===== config.mk =====
export PLATFORM = asap7
export DESIGN_NAME = dmem_access_ctrl_flat
export DESIGN_NICKNAME = d
export VERILOG_FILES = /design/src/rtl/dmem_access_ctrl_if.sv /design/src/rtl/dmem_access_ctrl.sv /design/src/flat_wrapper.sv
export SDC_FILE = /design/constraint.sdc
export NUM_CORES = 1
export LEC_CHECK = 0
export BUFFER_PORTS_ARGS = -buffer_cell BUFx2_ASAP7_75t_R
export CAP_MARGIN = 25
export CORE_MARGIN = 1
export CORE_UTILIZATION = 40
export CORNER = TC
export DETAILED_ROUTE_END_ITERATION = 6
export PLACE_DENSITY = 0.75
export SLEW_MARGIN = 40
export SYNTH_ARGS = -nofsm -noshare
export SYNTH_HDL_FRONTEND = slang
export SYNTH_SLANG_ARGS = --single-unit

===== constraint.sdc =====
# times in ps, capacitances in fF
create_clock -name clk -period 630 [get_ports clk]
set_input_delay 63 -clock clk [delete_from_list [all_inputs] [get_ports clk]]
set_output_delay 63 -clock clk [all_outputs]
set_load 2 [all_outputs]

===== src/rtl/dmem_access_ctrl_if.sv =====
// Bus bundle for dmem_access_ctrl.
//   c_*  : core MEM-stage request port (req/we/addr/wdata/size in; rdata/done/err out)
//   stall: pipeline stall, c_req & ~c_done
//   d_*  : debug/loader request port, same shape as c_*
//   m_*  : byte-wide data memory port (en/we/addr/wdata out; rdata in, one cycle after a read)
// Modports: slave = the controller, master = requesters plus memory.
interface dmem_access_ctrl_if #(
  parameter int ADDR_W = 10
);
  logic              c_req;
  logic              c_we;
  logic [31:0]       c_addr;
  logic [31:0]       c_wdata;
  logic [1:0]        c_size;
  logic [31:0]       c_rdata;
  logic              c_done;
  logic              c_err;
  logic              stall;

  logic              d_req;
  logic              d_we;
  logic [31:0]       d_addr;
  logic [31:0]       d_wdata;
  logic [1:0]        d_size;
  logic [31:0]       d_rdata;
  logic              d_done;
  logic              d_err;

  logic              m_en;
  logic              m_we;
  logic [ADDR_W-1:0] m_addr;
  logic [7:0]        m_wdata;
  logic [7:0]        m_rdata;

  modport slave (
    input  c_req, c_we, c_addr, c_wdata, c_size,
    output c_rdata, c_done, c_err, stall,
    input  d_req, d_we, d_addr, d_wdata, d_size,
    output d_rdata, d_done, d_err,
    output m_en, m_we, m_addr, m_wdata,
    input  m_rdata
  );

  modport master (
    output c_req, c_we, c_addr, c_wdata, c_size,
    input  c_rdata, c_done, c_err, stall,
    output d_req, d_we, d_addr, d_wdata, d_size,
    input  d_rdata, d_done, d_err,
    input  m_en, m_we, m_addr, m_wdata,
    output m_rdata
  );
endinterface


===== src/rtl/dmem_access_ctrl.sv =====
// dmem_access_ctrl: shares a byte-wide data memory between the core MEM stage (c_*) and a
// debug/loader port (d_*). Each byte/half/word access is split into single-byte memory cycles,
// little-endian (byte at addr <-> data[7:0]); addresses wrap modulo 2^ADDR_W.
// Ports:
//   clk, rst : rising-edge clock, synchronous active-high reset
//   bus      : dmem_access_ctrl_if.slave (core port, debug port, stall, memory port)
// Optional feature: define DMEM_MISALIGN_CHECK_EN to reject misaligned half/word accesses
// (done + err one cycle after grant, no memory cycle). Without it err is always 0 and
// unaligned accesses proceed bytewise.
module dmem_access_ctrl #(
  parameter int ADDR_W = 10
) (
  input logic               clk,
  input logic               rst,
  dmem_access_ctrl_if.slave bus
);

  typedef enum logic [1:0] {IDLE, XFER, RDRAIN, DONE} state_t;

  state_t            state;

  // accepted request (p0)
  logic              port_p0;  // 0 = core, 1 = debug
  logic              we_p0;
  logic              mis_p0;
  logic [ADDR_W-1:0] addr_p0;
  logic [31:0]       wdata_p0;
  logic [2:0]        n_p0;
  logic [2:0]        k_p0;

  // memory issue registers
  logic              m_en_q;
  logic              m_we_q;
  logic [ADDR_W-1:0] m_addr_q;
  logic [7:0]        m_wdata_q;
  logic [1:0]        m_idx_q;

  // read return (p1): byte issued last cycle is on m_rdata this cycle
  logic              vld_p1;
  logic [1:0]        idx_p1;
  logic [31:0]       rbuf_p1;

  logic              c_done_q, d_done_q, c_err_q, d_err_q;
  logic [31:0]       c_rdata_q, d_rdata_q;

  // request mux: core wins whenever it is requesting
  logic              req_we;
  logic [31:0]       req_addr;
  logic [31:0]       req_wdata;
  logic [1:0]        req_size;
  logic              unused_addr_hi;

  always_comb begin
    req_we    = bus.d_we;
    req_addr  = bus.d_addr;
    req_wdata = bus.d_wdata;
    req_size  = bus.d_size;
    if (bus.c_req) begin
      req_we    = bus.c_we;
      req_addr  = bus.c_addr;
      req_wdata = bus.c_wdata;
      req_size  = bus.c_size;
    end
  end

  assign unused_addr_hi = ^req_addr[31:ADDR_W];

  function automatic logic [2:0] size_to_n(input logic [1:0] size);
    case (size)
      2'b00:   return 3'd1;
      2'b01:   return 3'd2;
      default: return 3'd4;
    endcase
  endfunction

`ifdef DMEM_MISALIGN_CHECK_EN
  function automatic logic misaligned(input logic [1:0] size, input logic [1:0] a);
    case (size)
      2'b00:   return 1'b0;
      2'b01:   return a[0];
      default: return (a != 2'b00);
    endcase
  endfunction
`endif

  function automatic logic [31:0] merge_byte(input logic [31:0] word, input logic [1:0] idx,
                                             input logic [7:0] b);
    logic [31:0] r;
    r = word;
    r[{idx, 3'b000} +: 8] = b;
    return r;
  endfunction

  always_ff @(posedge clk) begin
    if (rst) begin
      state     <= IDLE;
      port_p0   <= 1'b0;
      we_p0     <= 1'b0;
      mis_p0    <= 1'b0;
      addr_p0   <= '0;
      wdata_p0  <= '0;
      n_p0      <= '0;
      k_p0      <= '0;
      m_en_q    <= 1'b0;
      m_we_q    <= 1'b0;
      m_addr_q  <= '0;
      m_wdata_q <= '0;
      m_idx_q   <= '0;
      vld_p1    <= 1'b0;
      idx_p1    <= '0;
      rbuf_p1   <= '0;
      c_done_q  <= 1'b0;
      d_done_q  <= 1'b0;
      c_err_q   <= 1'b0;
      d_err_q   <= 1'b0;
      c_rdata_q <= '0;
      d_rdata_q <= '0;
    end else begin
      // p0 -> p1: remember which byte was read so it lands in the right lane next cycle
      vld_p1 <= m_en_q & ~m_we_q;
      idx_p1 <= m_idx_q;
      if (vld_p1) rbuf_p1[{idx_p1, 3'b000} +: 8] <= bus.m_rdata;

      case (state)
        IDLE: begin
          if (bus.c_req || bus.d_req) begin
            port_p0  <= ~bus.c_req;
            we_p0    <= req_we;
            addr_p0  <= req_addr[ADDR_W-1:0];
            wdata_p0 <= req_wdata;
            n_p0     <= size_to_n(req_size);
            k_p0     <= '0;
            rbuf_p1  <= '0;
`ifdef DMEM_MISALIGN_CHECK_EN
            mis_p0   <= misaligned(req_size, req_addr[1:0]);
`else
            mis_p0   <= 1'b0;
`endif
            state    <= XFER;
          end
        end

        XFER: begin
          if (mis_p0) begin
            if (port_p0) begin
              d_done_q <= 1'b1;
              d_err_q  <= 1'b1;
            end else begin
              c_done_q <= 1'b1;
              c_err_q  <= 1'b1;
            end
            state <= DONE;
          end else if (k_p0 != n_p0) begin
            m_en_q   <= 1'b1;
            m_we_q   <= we_p0;
            m_addr_q <= addr_p0 + ADDR_W'(k_p0);
            m_idx_q  <= k_p0[1:0];
            if (we_p0) m_wdata_q <= wdata_p0[{k_p0[1:0], 3'b000} +: 8];
            k_p0     <= k_p0 + 3'd1;
          end else begin
            // one extra XFER cycle lets the last byte's memory cycle complete
            m_en_q <= 1'b0;
            m_we_q <= 1'b0;
            if (we_p0) begin
              if (port_p0) d_done_q <= 1'b1;
              else         c_done_q <= 1'b1;
              state <= DONE;
            end else begin
              state <= RDRAIN;
            end
          end
        end

        RDRAIN: begin
          // last read byte is on m_rdata now; publish the whole word with done
          if (port_p0) begin
            d_done_q  <= 1'b1;
            d_rdata_q <= merge_byte(rbuf_p1, idx_p1, bus.m_rdata);
          end else begin
            c_done_q  <= 1'b1;
            c_rdata_q <= merge_byte(rbuf_p1, idx_p1, bus.m_rdata);
          end
          state <= DONE;
        end

        DONE: begin
          c_done_q <= 1'b0;
          d_done_q <= 1'b0;
          c_err_q  <= 1'b0;
          d_err_q  <= 1'b0;
          state    <= IDLE;
        end

        default: state <= IDLE;
      endcase
    end
  end

  assign bus.m_en    = m_en_q;
  assign bus.m_we    = m_we_q;
  assign bus.m_addr  = m_addr_q;
  assign bus.m_wdata = m_wdata_q;
  assign bus.c_done  = c_done_q;
  assign bus.d_done  = d_done_q;
  assign bus.c_err   = c_err_q;
  assign bus.d_err   = d_err_q;
  assign bus.c_rdata = c_rdata_q;
  assign bus.d_rdata = d_rdata_q;
  assign bus.stall   = bus.c_req & ~c_done_q;

endmodule

===== src/flat_wrapper.sv =====
// flat-port wrapper written by rule: the top's interface ports become plain ports
module dmem_access_ctrl_flat 
#(
  parameter int ADDR_W = 10
)
  (clk, rst, bus_c_req, bus_c_we, bus_c_addr, bus_c_wdata, bus_c_size, bus_c_rdata, bus_c_done, bus_c_err, bus_stall, bus_d_req, bus_d_we, bus_d_addr, bus_d_wdata, bus_d_size, bus_d_rdata, bus_d_done, bus_d_err, bus_m_en, bus_m_we, bus_m_addr, bus_m_wdata, bus_m_rdata);
  dmem_access_ctrl_if #(.ADDR_W(ADDR_W)) bus_i ();
  input logic clk;
  input logic rst;
  input wire logic [$bits(bus_i.c_req)-1:0] bus_c_req;
  input wire logic [$bits(bus_i.c_we)-1:0] bus_c_we;
  input wire logic [$bits(bus_i.c_addr)-1:0] bus_c_addr;
  input wire logic [$bits(bus_i.c_wdata)-1:0] bus_c_wdata;
  input wire logic [$bits(bus_i.c_size)-1:0] bus_c_size;
  output wire logic [$bits(bus_i.c_rdata)-1:0] bus_c_rdata;
  output wire logic [$bits(bus_i.c_done)-1:0] bus_c_done;
  output wire logic [$bits(bus_i.c_err)-1:0] bus_c_err;
  output wire logic [$bits(bus_i.stall)-1:0] bus_stall;
  input wire logic [$bits(bus_i.d_req)-1:0] bus_d_req;
  input wire logic [$bits(bus_i.d_we)-1:0] bus_d_we;
  input wire logic [$bits(bus_i.d_addr)-1:0] bus_d_addr;
  input wire logic [$bits(bus_i.d_wdata)-1:0] bus_d_wdata;
  input wire logic [$bits(bus_i.d_size)-1:0] bus_d_size;
  output wire logic [$bits(bus_i.d_rdata)-1:0] bus_d_rdata;
  output wire logic [$bits(bus_i.d_done)-1:0] bus_d_done;
  output wire logic [$bits(bus_i.d_err)-1:0] bus_d_err;
  output wire logic [$bits(bus_i.m_en)-1:0] bus_m_en;
  output wire logic [$bits(bus_i.m_we)-1:0] bus_m_we;
  output wire logic [$bits(bus_i.m_addr)-1:0] bus_m_addr;
  output wire logic [$bits(bus_i.m_wdata)-1:0] bus_m_wdata;
  input wire logic [$bits(bus_i.m_rdata)-1:0] bus_m_rdata;
  assign bus_i.c_req = bus_c_req;
  assign bus_i.c_we = bus_c_we;
  assign bus_i.c_addr = bus_c_addr;
  assign bus_i.c_wdata = bus_c_wdata;
  assign bus_i.c_size = bus_c_size;
  assign bus_c_rdata = bus_i.c_rdata;
  assign bus_c_done = bus_i.c_done;
  assign bus_c_err = bus_i.c_err;
  assign bus_stall = bus_i.stall;
  assign bus_i.d_req = bus_d_req;
  assign bus_i.d_we = bus_d_we;
  assign bus_i.d_addr = bus_d_addr;
  assign bus_i.d_wdata = bus_d_wdata;
  assign bus_i.d_size = bus_d_size;
  assign bus_d_rdata = bus_i.d_rdata;
  assign bus_d_done = bus_i.d_done;
  assign bus_d_err = bus_i.d_err;
  assign bus_m_en = bus_i.m_en;
  assign bus_m_we = bus_i.m_we;
  assign bus_m_addr = bus_i.m_addr;
  assign bus_m_wdata = bus_i.m_wdata;
  assign bus_i.m_rdata = bus_m_rdata;
  dmem_access_ctrl #(.ADDR_W(ADDR_W)) u_core (.clk(clk), .rst(rst), .bus(bus_i));
endmodule

==> run_results.csv, run 1 <==
group,metric,value,unit
synthesis,yosys_register_bits,175,
synthesis,yosysSeqAreaShare,0.415,
floorplan,ioPinCount,235,
sta,max_freq,2720,MHz
final_layout,area_delta_synth_final,16.9,%
clock_network,clkSinkCount,175,
setup_path,start_kind,"flop",
clock_network,cts_max_path_buffers,2,
synthesis,netlist_top_cells_area,"DFFHQNx1, OA211x2, NAND2x1",
setup_path,critPathCaptureType,"flop",
floorplan,coreArea,302,µm²
synthesis,synthXorXnorAreaFrac,0.00912,
drt,ant_nets,0,
sta,rsz0062_at_grt,"false",
synthesis,ys_warn_count,1,
final_layout,layout.nets,1283,
sta,drv_slew,0,
synthesis,synthAdderAreaFrac,0.00166,
job,cap_violations,0,
global_route,grt_pass1_wl,3960,µm
placement,dp.final_hpwl,1750,µm
clock_network,cts-root-buf,"BUFx4",
synthesis,post-synth-top-area-cell,"DFFHQNx1",
drt,wl_per_cell,1.94,µm
synthesis,synth.most_common_cell,"OA211x2",
sta,min_period,368,ps
clock_network,ctsHoldBuffers,0,
clock_network,clk_latency,87,ps
sta,fin_skew,7.09,ps
setup_path,cp.required,708,ps
synthesis,synth_comb_area_leader,"compound AO/OA/AOI/OAI gates",
sta,min_period_over_period,0.583,
synthesis,postSynthCellCount,990,
synthesis,syn_avg_cell_area,0.124,µm²
clock_network,h-tree-depth,4,
floorplan,initial_core_util,0.407,
setup_path,path_max_fanout,20,
setup_path,crit_type,"reg -> reg",
drt,vias_per_cell,6.92,
final_layout,n_fill_cell,1488,
floorplan,dieArea,382,µm²
placement,globalplace.congestion,0.546,
sta,maxSlewHeadroom,0.450,
sta,finalSetupTns,0,ps
clock_network,clk_pin_slew,18,ps
floorplan,die_w,19.5,µm
drt,drt_iter0_drc,281,
sta,fin_ws,262,ps
final_layout,layout-drive-gt1-share,0.451,
global_route,grt_max_degree,95,
power,vdd_drop_max,2610,µV
power,leakage,139,nW
setup_path,arrival,445,ps
clock_network,post_cts_resized,0,
drt,drc,0,
floorplan,dieHeight,19.5,µm
synthesis,synth_compound_area_frac,0.261,
synthesis,ys_types,32,
synthesis,synth_top_flop_cell,"DFFHQNx1",
synthesis,synth_area,123,µm²
sta,final-setup-viol-count,0,
sta,worstMarginPinSlew,176,ps
clock_network,cts_tree,"done",
global_route,grt_pass1_vias,8114,
clock_network,numCtsBuffers,17,
placement,dp_slack,203,ps
global_route,grt_overflow,0,
drt,drt_first_pass_iters,4,
synthesis,synth_simple_gate_area_frac,0.214,
placement,port_buffers,188,
power,power_density,6600,nW/µm²
clock_network,postCtsSetupRepairBufs,0,
outcome,status,"finished, final reports clean",
final_layout,diodes,0,
global_route,grtUsageTotal,0.0784,
synthesis,synth.top_cell.area_share,0.415,
floorplan,rows,64,
synthesis,async_reset_ff_frac,0,
drt,routed_wl,2470,µm
worst_hold_path,hold_path_class,"in -> reg",
sta,hold_violations,0,
synthesis,yosys-top-cells-count,"OA211x2, DFFHQNx1, NAND2x1",
drt,vias,8839,
==> report_power, final <==
group          internal (W)  switching [W]
Sequential         0.000387      0.0000279
Clock              0.000162       0.000141
Combinational      0.000119       0.000113
Total              0.000667       0.000282
==> metal layers <==
layer / routed length (µm) / vias to the layer above / part of all wire / GRT usage
M5: 97 / 0 / 0.039 / 0.0253
M6: 0 / 0 / 0 / 0
M1: - / 3611 / - / -
M3: 1130 / 504 / 0.46 / 0.146
M4: 240 / 101 / 0.097 / 0.0305
M2: 1000 / 4623 / 0.41 / 0.182
M7: 0 / - / 0 / 0
==> through the flow <==
stage / instance area (µm²) / total power [W] / std cells / hold slack (ps) / utilization
finish: 144 / 0.000950 / 1277 / 3.27 / 0.476
detailed placement: 136 / 0.000654 / 1239 / 53.6 / 0.450
CTS: 142 / 0.000948 / 1271 / 1.58 / 0.471
global placement: 135 / 0.000651 / 1234 / 50.6 / 0.447
floorplan: 123 / 0.000616 / 991 / 51.7 / -
global route: 144 / 0.000974 / 1277 / 0.370 / 0.476
==> logic make-up after synthesis <==
kind of cell	count (synthesis)
AOI/OAI and AO/OA	294
DFF	175
adders and majority gates	1
and+or+nand+nor	297
buffers and inverters	215
xor gates and xnor gates	7
other	1
==> registers in the layout (all words and copies together) (netlist names), 3 cells and up <==
name / flops
u_core.bus.c_rdata: 32
u_core.bus.d_rdata: 32
u_core.n_p0: 3
u_core.k_p0: 3
u_core.addr_p0: 10
u_core.bus.m_addr: 10
u_core.bus.m_wdata: 8
u_core.rbuf_p1: 32
u_core.wdata_p0: 32
==> layout by cell type (no fill, tap or decap), types with 6 or more instances in the layout <==
cell type  count
NOR2x1        21
OA21x2        13
OR4x1         10
AO21x1        82
OR3x1          9
BUFx10        16
BUFx2        188
AND2x2        52
OR2x2         26
INVx1        134
OA211x2      178
AND3x1        20
BUFx6f         6
DFFHQNx1     174
NAND2x1      151
==> worst paths after layout <==
check | end | startpoint | cells past startpoint | slack, ps
min reg2reg | u_core.vld_p1 | u_core.bus.m_we | 1 | 48
max reg2reg | u_core.bus.m_wdata[5] | u_core.k_p0[0] | 4 | 262
max | u_core.bus.m_wdata[5] | u_core.k_p0[0] | 4 | 262
min | u_core.n_p0[1] | bus_d_size[0] | 3 | 3
==> worst max-delay path, stage by stage, from the launching register on <==
cell	delay, ps
DFFHQNx1	109
XOR2x2	44
NOR3x1	77
NOR2x1	73
OA211x2	52
==> final cells by class <==
| class | count | area, µm² | area share |
|---|---|---|---|
| Multi-Input combinational cell | 599 | 59.8 | 0.415 |
| Sequential cell | 175 | 51.1 | 0.355 |
| Timing Repair Buffer | 205 | 16.9 | 0.117 |
| Inverter | 136 | 5.99 | 0.0416 |
| Clock buffer | 21 | 4.48 | 0.0311 |
| Tap cell | 128 | 3.73 | 0.0259 |
| Clock inverter | 11 | 1.92 | 0.0134 |
| Tie cell | 2 | 0.0875 | 0.000608 |
(Power assumes the default switching activity.)
==> inputs of run 2 (changes only) <==
==> constraint.sdc (replaced) <==
# times in ps, capacitances in fF
create_clock -name clk -period 380 [get_ports clk]
set_input_delay 38 -clock clk [delete_from_list [all_inputs] [get_ports clk]]
set_output_delay 38 -clock clk [all_outputs]
set_load 2 [all_outputs]
==> run_results.csv, run 2 (same netlist as run 1, synthesis figures left out) <==
group,metric,value,unit
outcome,status,"finished, final reports clean",
setup_path,cp.required,451,ps
placement,port_buffers,188,
floorplan,die_w,19.5,µm
placement,dp.final_hpwl,1800,µm
sta,finalSetupTns,0,ps
setup_path,critPathCaptureType,"flop",
clock_network,clk_pin_slew,19,ps
drt,drc,0,
clock_network,cts_tree,"done",
power,power_density,10800,nW/µm²
final_layout,layout-drive-gt1-share,0.472,
final_layout,layout.nets,1329,
final_layout,fin_util,0.486,
power,vdd_drop_max,3530,µV
sta,min_period_over_period,0.810,
global_route,grt_pass1_wl,4140,µm
final_layout,layout_commonest_cell,"BUFx2",
drt,drt_first_pass_iters,4,
worst_hold_path,hold_depth,3,
final_layout,final_cell_mix,"BUFx2, OA211x2, DFFHQNx1",
drt,dr_wl_m3,1190,µm
worst_hold_path,hold_path_class,"in -> reg",
drt,wl_m2,1060,µm
placement,globalplace.congestion,0.544,
setup_path,cp_num_cells,5,
sta,hold_violations,0,
sta,final-setup-viol-count,0,
global_route,grtUsageTotal,0.0815,
setup_path,slowest_stage,"DFFHQNx1",
drt,ant_nets,0,
global_route,grt_max_degree,65,
global_route,grt_overflow,0,
clock_network,h-tree-depth,4,
floorplan,coreArea,302,µm²
drt,drt_iter0_drc,292,
clock_network,cts_max_path_buffers,2,
sta,worstMarginPinSlew,167,ps
setup_path,crit_type,"reg -> reg",
drt,routed_wl,2590,µm
clock_network,ctsHoldBuffers,32,
sta,min_period,308,ps
setup_path,critPathTopFamily,"flip-flops",
floorplan,initial_core_util,0.407,
clock_network,numCtsBuffers,17,
final_layout,area_delta_synth_final,19.5,%
setup_path,crit_buf_inv,2,
setup_path,arrival,378,ps
final_layout,n_fill_cell,1442,
sta,max_freq,3250,MHz
drt,vias_per_cell,6.98,
setup_path,crit_chain,"INVx2 -> OR3x1 -> BUFx6f -> NAND2x1 -> OA211x2",
sta,fin_skew,7.19,ps
job,cap_violations,0,
power,leakage,138,nW
setup_path,critPathMaxStageDelay,80,ps
floorplan,ioPinCount,235,
setup_path,start_kind,"flop",
setup_path,path_max_fanout,64,
global_route,grt_pass1_vias,8555,
sta,drv_slew,0,
floorplan,dieArea,382,µm²
clock_network,postCtsSetupRepairBufs,0,
floorplan,rows,64,
sta,maxSlewHeadroom,0.478,
final_layout,diodes,0,
clock_network,post_cts_resized,0,
setup_path,r2r_cells,5,
clock_network,clkSinkCount,175,
sta,rsz0062_at_grt,"false",
drt,wl_m4,243,µm
drt,wl_per_cell,1.96,µm
clock_network,clk_latency,87,ps
power,totalPowerFinal,0.00159,W
clock_network,cts-root-buf,"BUFx4",
floorplan,dieHeight,19.5,µm
drt,vias,9234,
## run 2: stage by stage
step | setup WS (ps) | area, µm² | hold WS, ps | instances
after global routing | 69.2 | 147 | 0.359 | 1322
final | 72.2 | 147 | 4.57 | 1322
after floorplan | 112 | 123 | 46.6 | 991
after CTS | 83.5 | 146 | 0.0250 | 1308
after global placement | 84.8 | 136 | 52.7 | 1245
after detailed placement | 82.8 | 136 | 53.1 | 1245
## run 2: tightest hold or removal path: stages
cell and delay, ps:
BUFx2 15, AO21x1 20, OA211x2 31
## run 2: layout make-up
cell class                 instances  area [µm²]  share of cell area
multi-input combinational        599        59.8               0.407
sequential                       175        51.0               0.347
timing repair buffer             251        19.0               0.129
inverter                         136        5.98              0.0406
clock buffer                      19        4.24              0.0288
tap                              128        3.73              0.0254
clock inverter                    12        3.18              0.0216
tie                                2      0.0875            0.000595
## run 2: final timing paths
kind | from | to | slack (ps)
setup / recovery | u_core.state[0] | u_core.bus.d_rdata[18] | 72
hold / removal | bus_d_we | u_core.we_p0 | 5
setup reg to reg | u_core.state[0] | u_core.bus.d_rdata[18] | 72
hold reg to reg | u_core.bus.m_we | u_core.vld_p1 | 49
## run 2: report_power, final
| group | switching [W] | leakage [nW] | total, W | internal, W |
|---|---|---|---|---|
| Clock | 0.000247 | 8.49 | 0.000509 | 0.000262 |
| Combinational | 0.000192 | 90.8 | 0.000393 | 0.000201 |
| Sequential | 0.0000447 | 38.9 | 0.000686 | 0.000641 |
## run 2: routing by layer
| metal | global-route usage | vias to the layer above | part of all wire |
|---|---|---|---|
| M1 | - | 3702 | - |
| M2 | 0.190 | 4906 | 0.41 |
| M3 | 0.155 | 525 | 0.46 |
| M4 | 0.0288 | 101 | 0.094 |
| M5 | 0.0250 | 0 | 0.036 |
| M6 | 0 | 0 | 0 |
| M7 | 0 | - | 0 |
==> inputs of run 3 (changes only) <==
--- a/config.mk
+++ b/config.mk
@@ -11,7 +11,7 @@
 export CORE_UTILIZATION = 40
 export CORNER = TC
 export DETAILED_ROUTE_END_ITERATION = 6
-export PLACE_DENSITY = 0.75
+export PLACE_DENSITY = 0.77
 export SLEW_MARGIN = 40
 export SYNTH_ARGS = -nofsm -noshare
 export SYNTH_HDL_FRONTEND = slang
==> constraint.sdc (replaced) <==
# times in ps, capacitances in fF
create_clock -name clk -period 250 [get_ports clk]
set_input_delay 25 -clock clk [delete_from_list [all_inputs] [get_ports clk]]
set_output_delay 25 -clock clk [all_outputs]
set_load 2 [all_outputs]
==> run_results.csv, run 3 (same netlist as run 1, synthesis figures left out) <==
group,metric,value,unit
power,leakage,148,nW
setup_path,path_max_fanout,7,
floorplan,dieArea,382,µm²
final_layout,finalInstanceArea,152,µm²
clock_network,numCtsBuffers,17,
global_route,grt_pass1_vias,8652,
sta,whs,1.19,ps
final_layout,layout_commonest_cell,"BUFx2",
clock_network,clk_pin_slew,21,ps
final_layout,final_cell_mix,"BUFx2, OA211x2, DFFHQNx1",
global_route,use_m2,0.190,
floorplan,initial_core_util,0.407,
drt,drc,0,
setup_path,slowest_stage,"DFFHQNx1",
final_layout,layout.nets,1397,
final_layout,diodes,0,
floorplan,rows,64,
sta,min_period,249,ps
worst_hold_path,min_to,"u_core.bus.m_addr[6]",
drt,vias_per_cell,6.86,
clock_network,clk_latency,88,ps
outcome,status,"finished, final reports clean",
final_layout,area_delta_synth_final,23.7,%
clock_network,cts_tree,"done",
global_route,grt.busiest_layer,"M2",
setup_path,crit_buf_inv,1,
global_route,grt_pass1_wl,4160,µm
drt,ant_nets,0,
drt,drt_first_pass_iters,4,
drt,wl_per_cell,1.90,µm
sta,min_period_over_period,0.997,
setup_path,r2r_cells,5,
global_route,grt_overflow,0,
setup_path,cp.required,333,ps
drt,drt_iter0_drc,256,
drt,routed_wl,2650,µm
power,switching_power,0.000743,W
setup_path,r2r_start,"u_core.k_p0[0]",
power,power_frac_clock,0.307,
job,cap_violations,0,
floorplan,ioPinCount,235,
clock_network,clkSinkCount,175,
floorplan,dieHeight,19.5,µm
power,p_sw_frac,0.305,
power,p_int,0.00170,W
setup_path,start_kind,"flop",
power,seq_power_share,0.425,
clock_network,h-tree-depth,4,
global_route,use_m4,0.0301,
placement,globalplace.congestion,0.546,
setup_path,reg2reg_to,"u_core.bus.m_addr[5]",
worst_hold_path,hp-start,"rst",
drt,vias,9536,
clock_network,cts_max_path_buffers,2,
sta,worstMarginPinSlew,123,ps
setup_path,critPathCaptureType,"flop",
final_layout,layout-drive-gt1-share,0.508,
floorplan,die_w,19.5,µm
setup_path,critPathLaunch,"u_core.k_p0[0]",
setup_path,crit_type,"reg -> reg",
sta,finalSetupTns,0,ps
setup_path,reg2reg_setup_slack,0.8,ps
power,pwr-share-comb,0.269,
sta,rsz0062_at_grt,"true",
global_route,grtUsageTotal,0.0823,
sta,maxSlewHeadroom,0.617,
setup_path,critPathMaxStageDelay,67,ps
sta,final-setup-viol-count,0,
sta,drv_slew,0,
clock_network,cts-root-buf,"BUFx4",
power,vdd_drop_max,5300,µV
placement,place_area,139,µm²
setup_path,critPathTopFamily,"flip-flops",
power,power_density,16000,nW/µm²
global_route,gr-usage-m3,0.159,
setup_path,arrival,332,ps
floorplan,coreArea,302,µm²
placement,dp.cells,1271,
sta,max_freq,4010,MHz
placement,dp.final_hpwl,1850,µm
worst_hold_path,hold_path_class,"in -> reg",
final_layout,layout.cells.non_filler,1391,
setup_path,crit_chain,"XOR2x2 -> OR3x2 -> BUFx6f -> OA211x2 -> AO32x1",
placement,port_buffers,188,
sta,hold_violations,0,
sta,fin_skew,7.24,ps
global_route,grt_max_degree,83,
worst_hold_path,hold_depth,4,
final_layout,fin_util,0.504,
run 3: changes by cell type in the layout (fill, tap and decap cells not counted), moves of 4 or more:
cell          before  now
BUFx2            232  271
BUFx3             12   29
BUFx6f             5   12
CKINVDCx5p33       4    0
INVx6              0    6
run 3: how the worst max path moves through the flow:
| stage | endpoint | slack (ps) | depth (start not counted) |
|---|---|---|---|
| 2_1_floorplan | u_core.bus.c_rdata[0] | -4 | 7 |
| 3_3_place_gp | u_core.bus.m_wdata[6] | 2 | 4 |
| 3_5_place_dp | u_core.bus.c_rdata[27] | -2 | 5 |
| 4_1_cts | u_core.bus.c_rdata[27] | 1 | 5 |
| 5_1_grt | u_core.bus.m_wdata[6] | -4 | 5 |
| 6_report | u_core.bus.m_addr[5] | 0.8 | 5 |
run 3: per-layer routing:
layer  wire (µm)  part of all wire
M6             0                 0
M2          1040              0.39
M4           268              0.10
M7             0                 0
M5            88             0.033
M3          1250              0.47
run 3: cell type report:
type                    instances  area (µm²)
inverters                     136        6.01
multi-input cells             599        60.2
well taps                     128        3.73
clock inverters                13        1.98
tie cells                       2      0.0875
fillers                      1425         150
flip-flops and latches        175        51.0
repair buffers                319        25.3
clock buffers                  19        4.01
run 3: through the flow:
step / power [W] / setup WS (ps)
2_1_floorplan: 0.00155 / -3.96
3_3_place_gp: 0.00168 / 2.27
3_5_place_dp: 0.00168 / -1.66
4_1_cts: 0.00243 / 1.37
5_1_grt: 0.00250 / -3.63
6_report: 0.00244 / 0.836
run 3: worst min-delay path, cell delays in order:
cell and delay [ps]:
BUFx2 14, BUFx2 18, INVx2 18, AO32x1 27
run 3: repair_timing:
item / CTS / global route
resized for setup: 2 / 14
hold endpoints to repair: 57 / 18
setup buffers: 1 / 3
pin swaps: 0 / 10
hold buffers: 56 / 27
endpoints found under the setup margin: 9 / 57
cloned: 0 / 1
run 3: power groups by stage:
stage | combinational (W) | sequential [W] | clock [W]
after CTS | 0.000637 | 0.00104 | 0.000753
after detailed placement | 0.000614 | 0.00107 | 0
after global routing | 0.000690 | 0.00104 | 0.000774
final | 0.000655 | 0.00104 | 0.000748
after floorplan | 0.000495 | 0.00106 | 0
after global placement | 0.000609 | 0.00107 | 0
